### config.mk
export PLATFORM = asap7
export DESIGN_NAME = text_pixel_renderer
export DESIGN_NICKNAME = d
export VERILOG_FILES = /design/src/rtl/text_pixel_renderer.sv
export SDC_FILE = /design/constraint.sdc
export NUM_CORES = 1
export LEC_CHECK = 0
export BUFFER_PORTS_ARGS = -buffer_cell BUFx2_ASAP7_75t_R
export CORE_UTILIZATION = 25
export CORNER = TC
export DETAILED_ROUTE_END_ITERATION = 8
export PLACE_DENSITY = 0.57
export SLEW_MARGIN = 20
export SYNTH_ARGS = -nofsm -noshare
export SYNTH_HDL_FRONTEND = slang
export SYNTH_SLANG_ARGS = --single-unit
### constraint.sdc
# times in ps, capacitances in fF
create_clock -name Clk -period 340 [get_ports Clk]
set_input_delay 51 -clock Clk [delete_from_list [all_inputs] [get_ports Clk]]
set_output_delay 51 -clock Clk [all_outputs]
set_load 2 [all_outputs]
### src/rtl/text_pixel_renderer.sv
// text_pixel_renderer: issues font ROM reads and turns the returned row byte into a registered text_on pixel flag.
// Optional frame-based blink is enabled by defining TEXT_BLINK_EN.
module text_pixel_renderer #(
   parameter int ROM_LATENCY  = 1,
   parameter int BLINK_FRAMES = 30
) (
   input  logic        Clk,
   input  logic        Reset,
   input  logic [9:0]  DrawX,
   input  logic [9:0]  DrawY,
   input  logic [10:0] letter,
   input  logic [2:0]  xOffset,
   output logic [10:0] font_addr,
   input  logic [7:0]  font_data,
   output logic        text_on,
   output logic [9:0]  pix_x,
   output logic [9:0]  pix_y,
   output logic        blink_vis
);
   localparam int D = ROM_LATENCY + 1;

   if (ROM_LATENCY < 1 || ROM_LATENCY > 3 || BLINK_FRAMES < 1) begin : g_bad_cfg
      $error("text_pixel_renderer: unsupported ROM_LATENCY or BLINK_FRAMES");
   end

   logic [10:0]        font_addr_q;
   logic [D-1:0][2:0]  xo_q;
   logic [D-1:0]       vld_q;
   logic [D-1:0][19:0] xy_q;
   logic               text_on_q;
   logic [19:0]        pix_q;
   logic [2:0]         bit_sel;

   // bit 7 is the leftmost pixel, so column c maps to bit 7-c
   assign bit_sel = 3'd7 - xo_q[D-1];

   always_ff @(posedge Clk) begin
      if (Reset) begin
         font_addr_q <= '0;
         xo_q        <= '0;
         vld_q       <= '0;
         xy_q        <= '0;
         text_on_q   <= 1'b0;
         pix_q       <= '0;
      end else begin
         font_addr_q <= letter;
         xo_q        <= {xo_q[D-2:0], xOffset};
         vld_q       <= {vld_q[D-2:0], letter != 11'd0};
         xy_q        <= {xy_q[D-2:0], DrawX, DrawY};
         text_on_q   <= vld_q[D-1] & font_data[bit_sel] & blink_vis;
         pix_q       <= xy_q[D-1];
      end
   end

   assign font_addr = font_addr_q;
   assign text_on   = text_on_q;
   assign pix_x     = pix_q[19:10];
   assign pix_y     = pix_q[9:0];

`ifdef TEXT_BLINK_EN
   localparam int FW = $clog2(BLINK_FRAMES + 1);
   logic [FW-1:0] frame_cnt_q;
   logic          frame_det_q;
   logic          blink_vis_q;
   logic          frame_cond;
   logic          frame_start;
   logic          last_frame;

   // a frame starts on the first cycle of (0,0); holding it there counts once
   assign frame_cond  = (DrawX == 10'd0) && (DrawY == 10'd0);
   assign frame_start = frame_cond & ~frame_det_q;
   assign last_frame  = frame_cnt_q == FW'(BLINK_FRAMES - 1);

   always_ff @(posedge Clk) begin
      if (Reset) begin
         frame_cnt_q <= '0;
         frame_det_q <= 1'b0;
         blink_vis_q <= 1'b1;
      end else begin
         frame_det_q <= frame_cond;
         if (frame_start) begin
            frame_cnt_q <= last_frame ? '0 : frame_cnt_q + 1'b1;
            blink_vis_q <= blink_vis_q ^ last_frame;
         end
      end
   end

   assign blink_vis = blink_vis_q;
`else
   assign blink_vis = 1'b1;
`endif
endmodule

**After elaboration in Yosys (flattened, before gate mapping)**

Index checks and enable logic that the tools add are counted.

- Register bits after elaboration: 80
- Bits in latches: 0
- Memory bits (writable): 0
- ROM bits: 0
- Input bits: 44
- Output and inout bits: 33
- Word-level logic and storage cells: 14
- Memories: 0

- $add $sub $neg: 1
- Multiply operators: 0
- Div/mod/pow operators: 0
- Magnitude comparators: 1
- Equal/unequal tests: 0
- Shifts and indexed selects: 0
- Multiplexer cells: 2
- Bitwise gates (word level): 1
- Reductions and logical operators: 1

Operator list:

| operator | number |
|---|---|
| $reduce_bool 11->1 | 1 |
| $lt 3x4->1 const B | 1 |
| $bmux 1 s3 | 1 |
| $sub 3x3->3 const A | 1 |
| $and 1x1->1 | 1 |
| $mux 1 | 1 |

**Longest topological paths before layout**

Gate-level depths: netlist (run 1).

- Depth in word-level cells: 4
- Mapped depth: 5
- Gate-level depth less buffers: 4

**Worst setup path before layout (run 1)**

OpenSTA, ideal clock, no wires.

- Path kind: register to register
- From: register xo_q[4] in the netlist's numbering
- To: register text_on_q (netlist: text_on)
- Setup time: 20.6 ps
- Arrival time: 181.0 ps
- Data required time: 319.4 ps
- Slack: 138.5 ps
- Cell stages (with the launch flop): 6
- Path buffers: 1
- Period minus slack after synthesis: 201.5 ps
- Path through: DFFHQNx1 BUFx6f NAND2x1 OA211x2 OR5x1 NAND2x2

- Longest elaborated chain between the ends: 4

RTL lines:

| element | RTL line | source |
|---|---|---|
| start, declared | 27 | `logic [D-1:0][2:0] xo_q;` |
| start signal, assigned | 47 | `xo_q <= {xo_q[D-2:0], xOffset};` |
| $sub 3x3->3 | 35 | `assign bit_sel = 3'd7 - xo_q[D-1];` |
| $bmux 1 s3 | 50 | `text_on_q <= vld_q[D-1] & font_data[bit_sel] & blink_vis;` |
| $mux 1 (implied by the code) | 50 |  |
| $and 1x1->1 | 50 |  |
| end signal, assigned | 50 |  |
| end, declared | 30 | `logic text_on_q;` |

No other way between the ends. The select of a mux whose other input is x is not followed.
A chain may end at the register's enable or synchronous reset.

**Worst setup path after layout (run 1)**

Ends and elaborated chain as after synthesis.

==> results.md, run 1 <==
* Cell-internal power at 419 uW
* Crit path launch type: flip-flop
* DP Wirelength at 383 um
* Crit-path max cell delay at 82 ps
* Post-synth top flop: DFFHQNx1
* Antenna Nets Post-Route at 0
* NetSw at 114 uW
* Clock Root Buffer: BUFx4
* Clock group share of total power at 0.385
* Switching Fraction at 0.215
* Critical Path Sink Type: flip-flop
* Slew @ Worst Pin at 109 ps
* Critical Path RT at 392 ps
* CORE AREA at 135 um^2
* VDD IR max at 2.67 mV
* Pwr dens at 12100 nW/um^2
* Max cap viols at 0
* Period minus WS final at 215 ps
* Register share of total power at 0.545
* Yosys synthesis warning count at 1
* H-tree levels at 3
* Gpl congestion at 0.519
* # DRC at 0
* Chip height at 13.7 um
* First-pass DRT Iterations at 2
* Final Hold Vio Count at 0
* Synth cell types at 14
* Starting density of the core at 0.253
* TritonCTS clock tree: done
* Num ports at 77
* Placed Area at 41.7 um^2
* Highest clock rate at 4.66 GHz
* Top post-synthesis cells by area: DFFHQNx1 68%, NOR2x1 11%, AND2x2 8.7%
* Vias in the first global route at 1841
* Setup TNS at 0 ps
* RSZ-0062 raised after global routing: false
* Detailed Route WL at 484 um
* Clock Skews at 3.38 ps
* Clk slew on worst S/H paths at 25 ps
* Grt ovf at 0
* Hold WS at 5.06 ps
* Total GRT Usage at 0.0347
* Register area at 23.3 um^2
* CTS Sinks at 80
* Status: finished clean
* Register area share after synthesis at 0.680
* Final worst slack at 125 ps
* Final net count at 349
* Synth Instances at 223
* Routed WL per cell at 1.22 um
* Post-synth top cells: 80 x DFFHQNx1, 44 x NOR2x1, 39 x INVx1
* FFs w/ async S/R, synth at 0
* Power Total at 533 uW
* Cell area after layout at 44.1 um^2
* # Post-CTS Setup Buffers at 0
* Share of the synthesized area in the top cell type at 0.680
* Fillers at 627
* Vias per cell at 4.27
* Synthesized net count at 267
* Vias at 1689
* Slew Limit Fails at 0
* Placement Rows at 43
* Largest net degree at the start of global routing at 47
* Area leader, netlist: DFFHQNx1
* Max Buffers Root-to-Sink at 2
* Cell chain of the critical path: NAND2x1 -> OA211x2 -> OR5x1 -> NAND2x2
* Most common cell in the synthesized netlist: DFFHQNx1
* Ratio of cells with drive above 1 in the final layout at 0.442
* Tcrit/Tclk final at 0.631
* Multi-input gate area at 8.43 um^2
* Port Buf Inserts at 75
* Critical-path maximum fanout at 8
* Hold Path Class: in2reg
* CP arrival at 266 ps
* Mean Syn Cell Area at 0.154 um^2
* Pre-CTS WS at 119 ps
* Die X at 13.7 um
* Seq cells post-synth at 80
* First-pass GRT wire length at 800 um
* Area Overhead vs Synth at 28.6%
* Combinational share of power at 0.070
* Worst slew margin at 0.659
* Leakage at 35.9 nW
* Worst skew pair latency at 62 ps
* TritonCTS Buffers at 9
* Die area at 188 um^2
* Iteration-0 DRC Markers at 9
* Worst path slowest cell: DFFHQNx1
* PostCTS Resize Cnt at 0
* Antenna cells at 0
* Setup CP Type: reg2reg
* Mapped Area at 34.3 um^2
* Final setup violation count at 0
-- state kept, by name, summed over array words and instances, names as in the netlist --
name,flops
vld_q,2
font_addr,11
pix_q,20
xy_q,40
xo_q,6
text_on,1
-- power groups by stage --
stage | registers (mW) | logic (mW) | clock network [mW]
final | 0.291 | 0.0373 | 0.205
after floorplan | 0.301 | 0.0230 | 0
after detailed placement | 0.302 | 0.0371 | 0
after global routing | 0.291 | 0.0397 | 0.218
after CTS | 0.291 | 0.0371 | 0.209
after global placement | 0.302 | 0.0369 | 0
-- kinds of logic after synthesis --
| family | count (synthesis) | synth area share |
|---|---|---|
| buffers and inverters | 49 | 0.0731 |
| flip-flops | 80 | 0.680 |
| AO/OA/AOI/OAI | 5 | 0.0166 |
| AND/OR/NAND/NOR | 88 | 0.229 |
| other | 1 | 0.00127 |
-- worst paths after layout --
kind / startpoint / end / slack (ps) / cells after the start
worst max-delay path: xo_q[4] / text_on / 125 / 4
worst min-delay path: DrawX[1] / xy_q[11] / 5 / 2
worst max register to register: xo_q[4] / text_on / 125 / 4
worst min register to register: xy_q[8] / xy_q[28] / 45 / 1
-- final cells by class --
type | instances | share of cell area
inverter | 39 | 0.0387
tie | 1 | 0.000991
timing repair buffer | 81 | 0.136
clock buffer | 14 | 0.0443
multi-input combinational | 93 | 0.191
tap | 86 | 0.0568
clock inverter | 2 | 0.00396
sequential | 80 | 0.529
-- metrics by stage --
step / util / cells
after global placement: 0.308 / 376
after detailed placement: 0.308 / 376
final: 0.326 / 396
after global routing: 0.326 / 396
after floorplan: - / 223
after CTS: 0.324 / 392
-- cell usage in the layout (no fill, tap or decap), types with 2 or more instances in the layout --
cell type   n
OA211x2     4
NOR2x1     44
AND2x2     34
BUFx10      2
INVx1      39
BUFx2      80
BUFx4       9
OR5x1       3
DFFHQNx1   80
NAND2x1     4
-- critical path: cells and delay by family (launching register included) --
family             cells  cell delay (ps)
and+or+nand+nor        3               85
AOI/OAI and AO/OA      1               38
DFF                    1               82
-- repair_timing --
item                                    4_1_cts  5_1_grt
hold buffers                                  0        4
hold endpoints to repair                      0        4
endpoints found under the setup margin        0        0
-- per-layer routing --
metal / wire (um) / vias up / GRT usage
M1: - / 806 / -
M2: 203 / 738 / 0.0705
M3: 194 / 92 / 0.0542
M4: 41 / 53 / 0.0202
M5: 45 / 0 / 0.0298
M6: 0 / 0 / 0
M7: 0 / - / 0
No activity file was read; power rests on OpenSTA's default activity.
==> run 2, diff against run 1 <==
--- a/config.mk
+++ b/config.mk
@@ -9,7 +9,7 @@
 export CORE_UTILIZATION = 25
 export CORNER = TC
 export DETAILED_ROUTE_END_ITERATION = 8
-export PLACE_DENSITY = 0.57
+export PLACE_DENSITY = 0.58
 export SLEW_MARGIN = 20
 export SYNTH_ARGS = -nofsm -noshare
 export SYNTH_HDL_FRONTEND = slang
==> constraint.sdc (replaced) <==
# times in ps, capacitances in fF
create_clock -name Clk -period 175 [get_ports Clk]
set_input_delay 26.25 -clock Clk [delete_from_list [all_inputs] [get_ports Clk]]
set_output_delay 26.25 -clock Clk [all_outputs]
set_load 2 [all_outputs]
==> results.md, run 2 (synthesis results as in run 1) <==
* Setup CP Type: reg2reg
* Period minus WS final at 200 ps
* Detailed Route WL at 532 um
* Tcrit/Tclk final at 1.14
* Starting density of the core at 0.253
* Hold Path Class: in2reg
* Ratio of cells with drive above 1 in the final layout at 0.540
* Hold Path Stages at 3
* Hold WS at 3.88 ps
* Area Overhead vs Synth at 44.1%
* Iteration-0 DRC Markers at 36
* Worst slew margin at 0.724
* Highest clock rate at 5.00 GHz
* Status: complete, but fails checks
* TritonCTS clock tree: done
* Setup TNS at -25.0 ps
* Worst skew pair latency at 62 ps
* TritonCTS Buffers at 9
* Slew @ Worst Pin at 88.4 ps
* RSZ-0062 raised after global routing: true
* Max reg flops at 40
* Largest net degree at the start of global routing at 34
* DP Wirelength at 384 um
* Failing checks: setup timing
* Chip height at 13.7 um
* Power Total at 1.04 mW
* # Post-CTS Setup Buffers at 0
* Die X at 13.7 um
* CORE AREA at 135 um^2
* M3 Routed Length at 225 um
* Max cap viols at 0
* Routed wl M4 at 47 um
* CP arrival at 253 ps
* First-pass DRT Iterations at 2
* Crit path launch type: flip-flop
* Leakage at 42.3 nW
* Critical Path RT at 228 ps
* VDD IR max at 5.60 mV
* Final worst slack at -25.0 ps
* Port Buf Inserts at 75
* H-tree levels at 3
* FF-to-FF path depth at 5
* Commonest cells after routing, fill and taps aside: 111 x BUFx2, 80 x DFFHQNx1, 44 x NOR2x1, 39 x INVx1
* Clock Root Buffer: BUFx4
* Register with the highest flop count: xy_q
* # DRC at 0
* CTS Sinks at 80
* Vias per cell at 4.26
* Die area at 188 um^2
* Gpl congestion at 0.521
* Pre-CTS WS at -29.8 ps
* Antenna cells at 0
* Vias in the first global route at 2089
* Final net count at 416
* Clock Skews at 3.46 ps
* Critical-path maximum fanout at 8
* Slew Limit Fails at 0
* Total GRT Usage at 0.0379
* Antenna Nets Post-Route at 0
* Grt ovf at 0
* Max Buffers Root-to-Sink at 2
* Clk slew on worst S/H paths at 24 ps
* Routed WL per cell at 1.15 um
* Critical Path Sink Type: flip-flop
* Vias at 1967
* Commonest non-fill, non-tap cell in the layout: BUFx2
* Final setup violation count at 1
* Final Hold Vio Count at 0
* Num ports at 77
* Pwr dens at 21000 nW/um^2
* First-pass GRT wire length at 892 um
* Placement Rows at 43
* WL M2 at 211 um
## run 2: cell count changes in the layout (fill, tap and decap cells not counted)
cell	change
BUFx3	+33
BUFx2	+31
BUFx6f	+2
BUFx10	-1
INVx3	+1
## run 2: final cells by class
type	count	area (um^2)
fill	639	86.0
tie	1	0.0437
tap	86	2.51
inverter	39	1.71
clock inverter	3	0.248
clock buffer	12	1.68
multi-input combinational	93	8.43
timing repair buffer	148	11.5
sequential	80	23.3
## run 2: metrics by stage
stage                     instance area (um^2)  cells   util
after global routing                      49.4    462  0.365
after CTS                                 49.0    462  0.362
after detailed placement                  42.1    379  0.311
after global placement                    42.1    379  0.311
final                                     49.4    462  0.365
after floorplan                           34.3    223      -
## run 2: report_power, final
| group | switching [mW] | internal, mW | leakage [nW] |
|---|---|---|---|
| Clock | 0.181 | 0.192 | 2.52 |
| Combinational | 0.0400 | 0.0623 | 21.8 |
| Sequential | 0.00850 | 0.555 | 18.0 |
| Total | 0.229 | 0.809 | 42.3 |
## run 2: worst paths after layout
path / from / end / slack [ps]
setup / recovery: xo_q[4] / text_on / -25
hold / removal: Reset / text_on / 4
setup reg to reg: xo_q[4] / text_on / -25
hold reg to reg: xo_q[2] / xo_q[5] / 45
## run 2: metal layers
layer | up-vias | track usage | share of wire
M1 | 939 | - | -
M2 | 872 | 0.0738 | 0.40
M3 | 102 | 0.0642 | 0.42
M4 | 54 | 0.0210 | 0.088
M5 | 0 | 0.0306 | 0.088
M6 | 0 | 0 | 0
M7 | - | 0 | 0
## run 2: repair_timing
action / in CTS / in global routing
endpoints found under the hold margin: 34 / 0
setup endpoints to repair: 5 / 33
pin swaps: 1 / 0
hold buffers: 68 / 0
gates resized for setup: 4 / 28
## run 2: worst max-delay path, stage by stage, from the launching register on
cell and delay [ps]:
DFFHQNx1 56, BUFx6f 23, NAND2x1 9, OA211x2 34, OR5x1 55, NAND2x2 13
==> run 3, diff against run 2 <==
--- a/config.mk
+++ b/config.mk
@@ -9,8 +9,11 @@
 export CORE_UTILIZATION = 25
 export CORNER = TC
 export DETAILED_ROUTE_END_ITERATION = 8
+export GPL_TIMING_DRIVEN = 0
 export PLACE_DENSITY = 0.58
+export REMOVE_ABC_BUFFERS = 1
 export SLEW_MARGIN = 20
 export SYNTH_ARGS = -nofsm -noshare
 export SYNTH_HDL_FRONTEND = slang
 export SYNTH_SLANG_ARGS = --single-unit
+export TNS_END_PERCENT = 100
==> results.md, run 3 (synthesis results as in run 1) <==
* Grt ovf at 0
* Placed insts at 376
* Register area at 23.3 um^2
* Commonest non-fill, non-tap cell in the layout: BUFx2
* Final setup violation count at 1
* Max Buffers Root-to-Sink at 2
* Critical-path maximum fanout at 8
* Slew Limit Fails at 0
* Clock Skews at 3.84 ps
* Vias per cell at 4.51
* Gpl congestion at 0.539
* Status: complete, but fails checks
* Area Overhead vs Synth at 47.1%
* Clock Root Buffer: BUFx4
* Clock group share of total power at 0.410
* Switching Fraction at 0.214
* Clk slew on worst S/H paths at 26 ps
* VDD IR max at 7.11 mV
* Tcrit/Tclk final at 1.18
* Critical Path Sink Type: flip-flop
* Num ports at 77
* Worst skew pair latency at 64 ps
* Critical Path RT at 228 ps
* Final net count at 416
* Placement Rows at 43
* Antenna Nets Post-Route at 0
* Vias at 2088
* Failing checks: setup timing
* M3 Routed Length at 229 um
* Slew @ Worst Pin at 227 ps
* Antenna cells at 0
* Chip height at 13.7 um
* Final cell count without fillers at 463
* Largest net degree at the start of global routing at 36
* Vias in the first global route at 2200
* First-pass DRT Iterations at 2
* H-tree levels at 3
* Crit path launch type: flip-flop
* Multi-input gate area at 8.43 um^2
* Leakage at 43.6 nW
* Ratio of cells with drive above 1 in the final layout at 0.544
* Commonest cells after routing, fill and taps aside: 114 x BUFx2, 79 x DFFHQNx1, 44 x NOR2x1, 39 x INVx1, 34 x AND2x2
* CTS Sinks at 80
* Worst slew margin at 0.291
* Detailed Route WL at 549 um
* Routed WL per cell at 1.19 um
* Final worst slack at -31.6 ps
* Hold WS at 10.8 ps
* NetSw at 243 uW
* Final Hold Vio Count at 0
* Routed wl M4 at 73 um
* DP Wirelength at 363 um
* Total GRT Usage at 0.0401
* CP arrival at 259 ps
* Setup CP Type: reg2reg
* Period minus WS final at 207 ps
* Max cap viols at 0
* Max reg flops at 40
* Register with the highest flop count: xy_q
* RSZ-0062 raised after global routing: true
* # DRC at 0
* First-pass GRT wire length at 920 um
* TritonCTS clock tree: done
* WL M2 at 201 um
* Hold Path Class: in2reg
* Fillers at 606
* Register share of total power at 0.498
* Highest clock rate at 4.84 GHz
* FF-to-FF path depth at 4
* Starting density of the core at 0.253
* Cell-internal power at 891 uW
* CORE AREA at 135 um^2
* Iteration-0 DRC Markers at 34
* Hold Path Stages at 4
* Combinational share of power at 0.092
* Port Buf Inserts at 75
* TritonCTS Buffers at 9
* Pwr dens at 22500 nW/um^2
* Die X at 13.7 um
* Die area at 188 um^2
==> run 3: path summary, 6_finish.rpt <==
path                                from  endpoint  slack, ps
worst min-delay path            DrawX[8]  xy_q[18]         11
worst min register to register  xy_q[28]  pix_q[8]         45
worst max register to register   xo_q[4]   text_on        -32
worst max-delay path             xo_q[4]   text_on        -32
==> run 3: metal layers <==
layer | global-route usage | up-vias | share of wire
M7 | 0 | - | 0
M6 | 0 | 0 | 0
M4 | 0.0329 | 44 | 0.13
M5 | 0.0302 | 0 | 0.080
M3 | 0.0690 | 111 | 0.42
M2 | 0.0693 | 993 | 0.37
M1 | - | 940 | -
==> run 3: cell type report <==
cell class / count / share of cell area
Tie cell: 1 / 0.000867
Timing Repair Buffer: 148 / 0.232
Inverter: 39 / 0.0338
Sequential cell: 80 / 0.463
Clock buffer: 14 / 0.0459
Clock inverter: 2 / 0.00838
Tap cell: 86 / 0.0497
Multi-Input combinational cell: 93 / 0.167
==> run 3: worst max-delay path, cell delays in order, from the launching register on <==
cell and delay [ps]:
DFFHQNx2 77, NAND2x1 13, OA211x2 35, OR5x1 54, NAND2x2 16
==> run 3: what timing repair did <==
item / 4_1_cts / 5_1_grt
pin swaps: 2 / 0
resized for setup: 33 / 0
hold buffers: 71 / 0
setup endpoints to repair: 68 / 33
hold endpoints to repair: 45 / 0
setup buffers: 0 / 0
==> run 3: per-stage QoR <==
step / utilization / instance area (um^2) / setup WS (ps) / power, mW / setup TNS (ps)
detailed placement: 0.311 / 42.1 / -93.5 / 0.661 / -3135
CTS: 0.373 / 50.5 / -30.7 / 1.14 / -37.9
finish: 0.373 / 50.5 / -31.6 / 1.13 / -31.6
global route: 0.373 / 50.5 / -35.5 / 1.17 / -237
floorplan: - / 33.5 / -34.6 / 0.620 / -34.6
global placement: 0.306 / 41.5 / -209 / 0.657 / -7876
==> run 3: power groups by stage <==
stage / Clock (mW) / Sequential (mW) / Combinational [mW]
after floorplan: 0 / 0.585 / 0.0343
after global placement: 0 / 0.586 / 0.0707
after detailed placement: 0 / 0.586 / 0.0747
after CTS: 0.474 / 0.564 / 0.105
after global routing: 0.494 / 0.565 / 0.110
final: 0.465 / 0.564 / 0.104
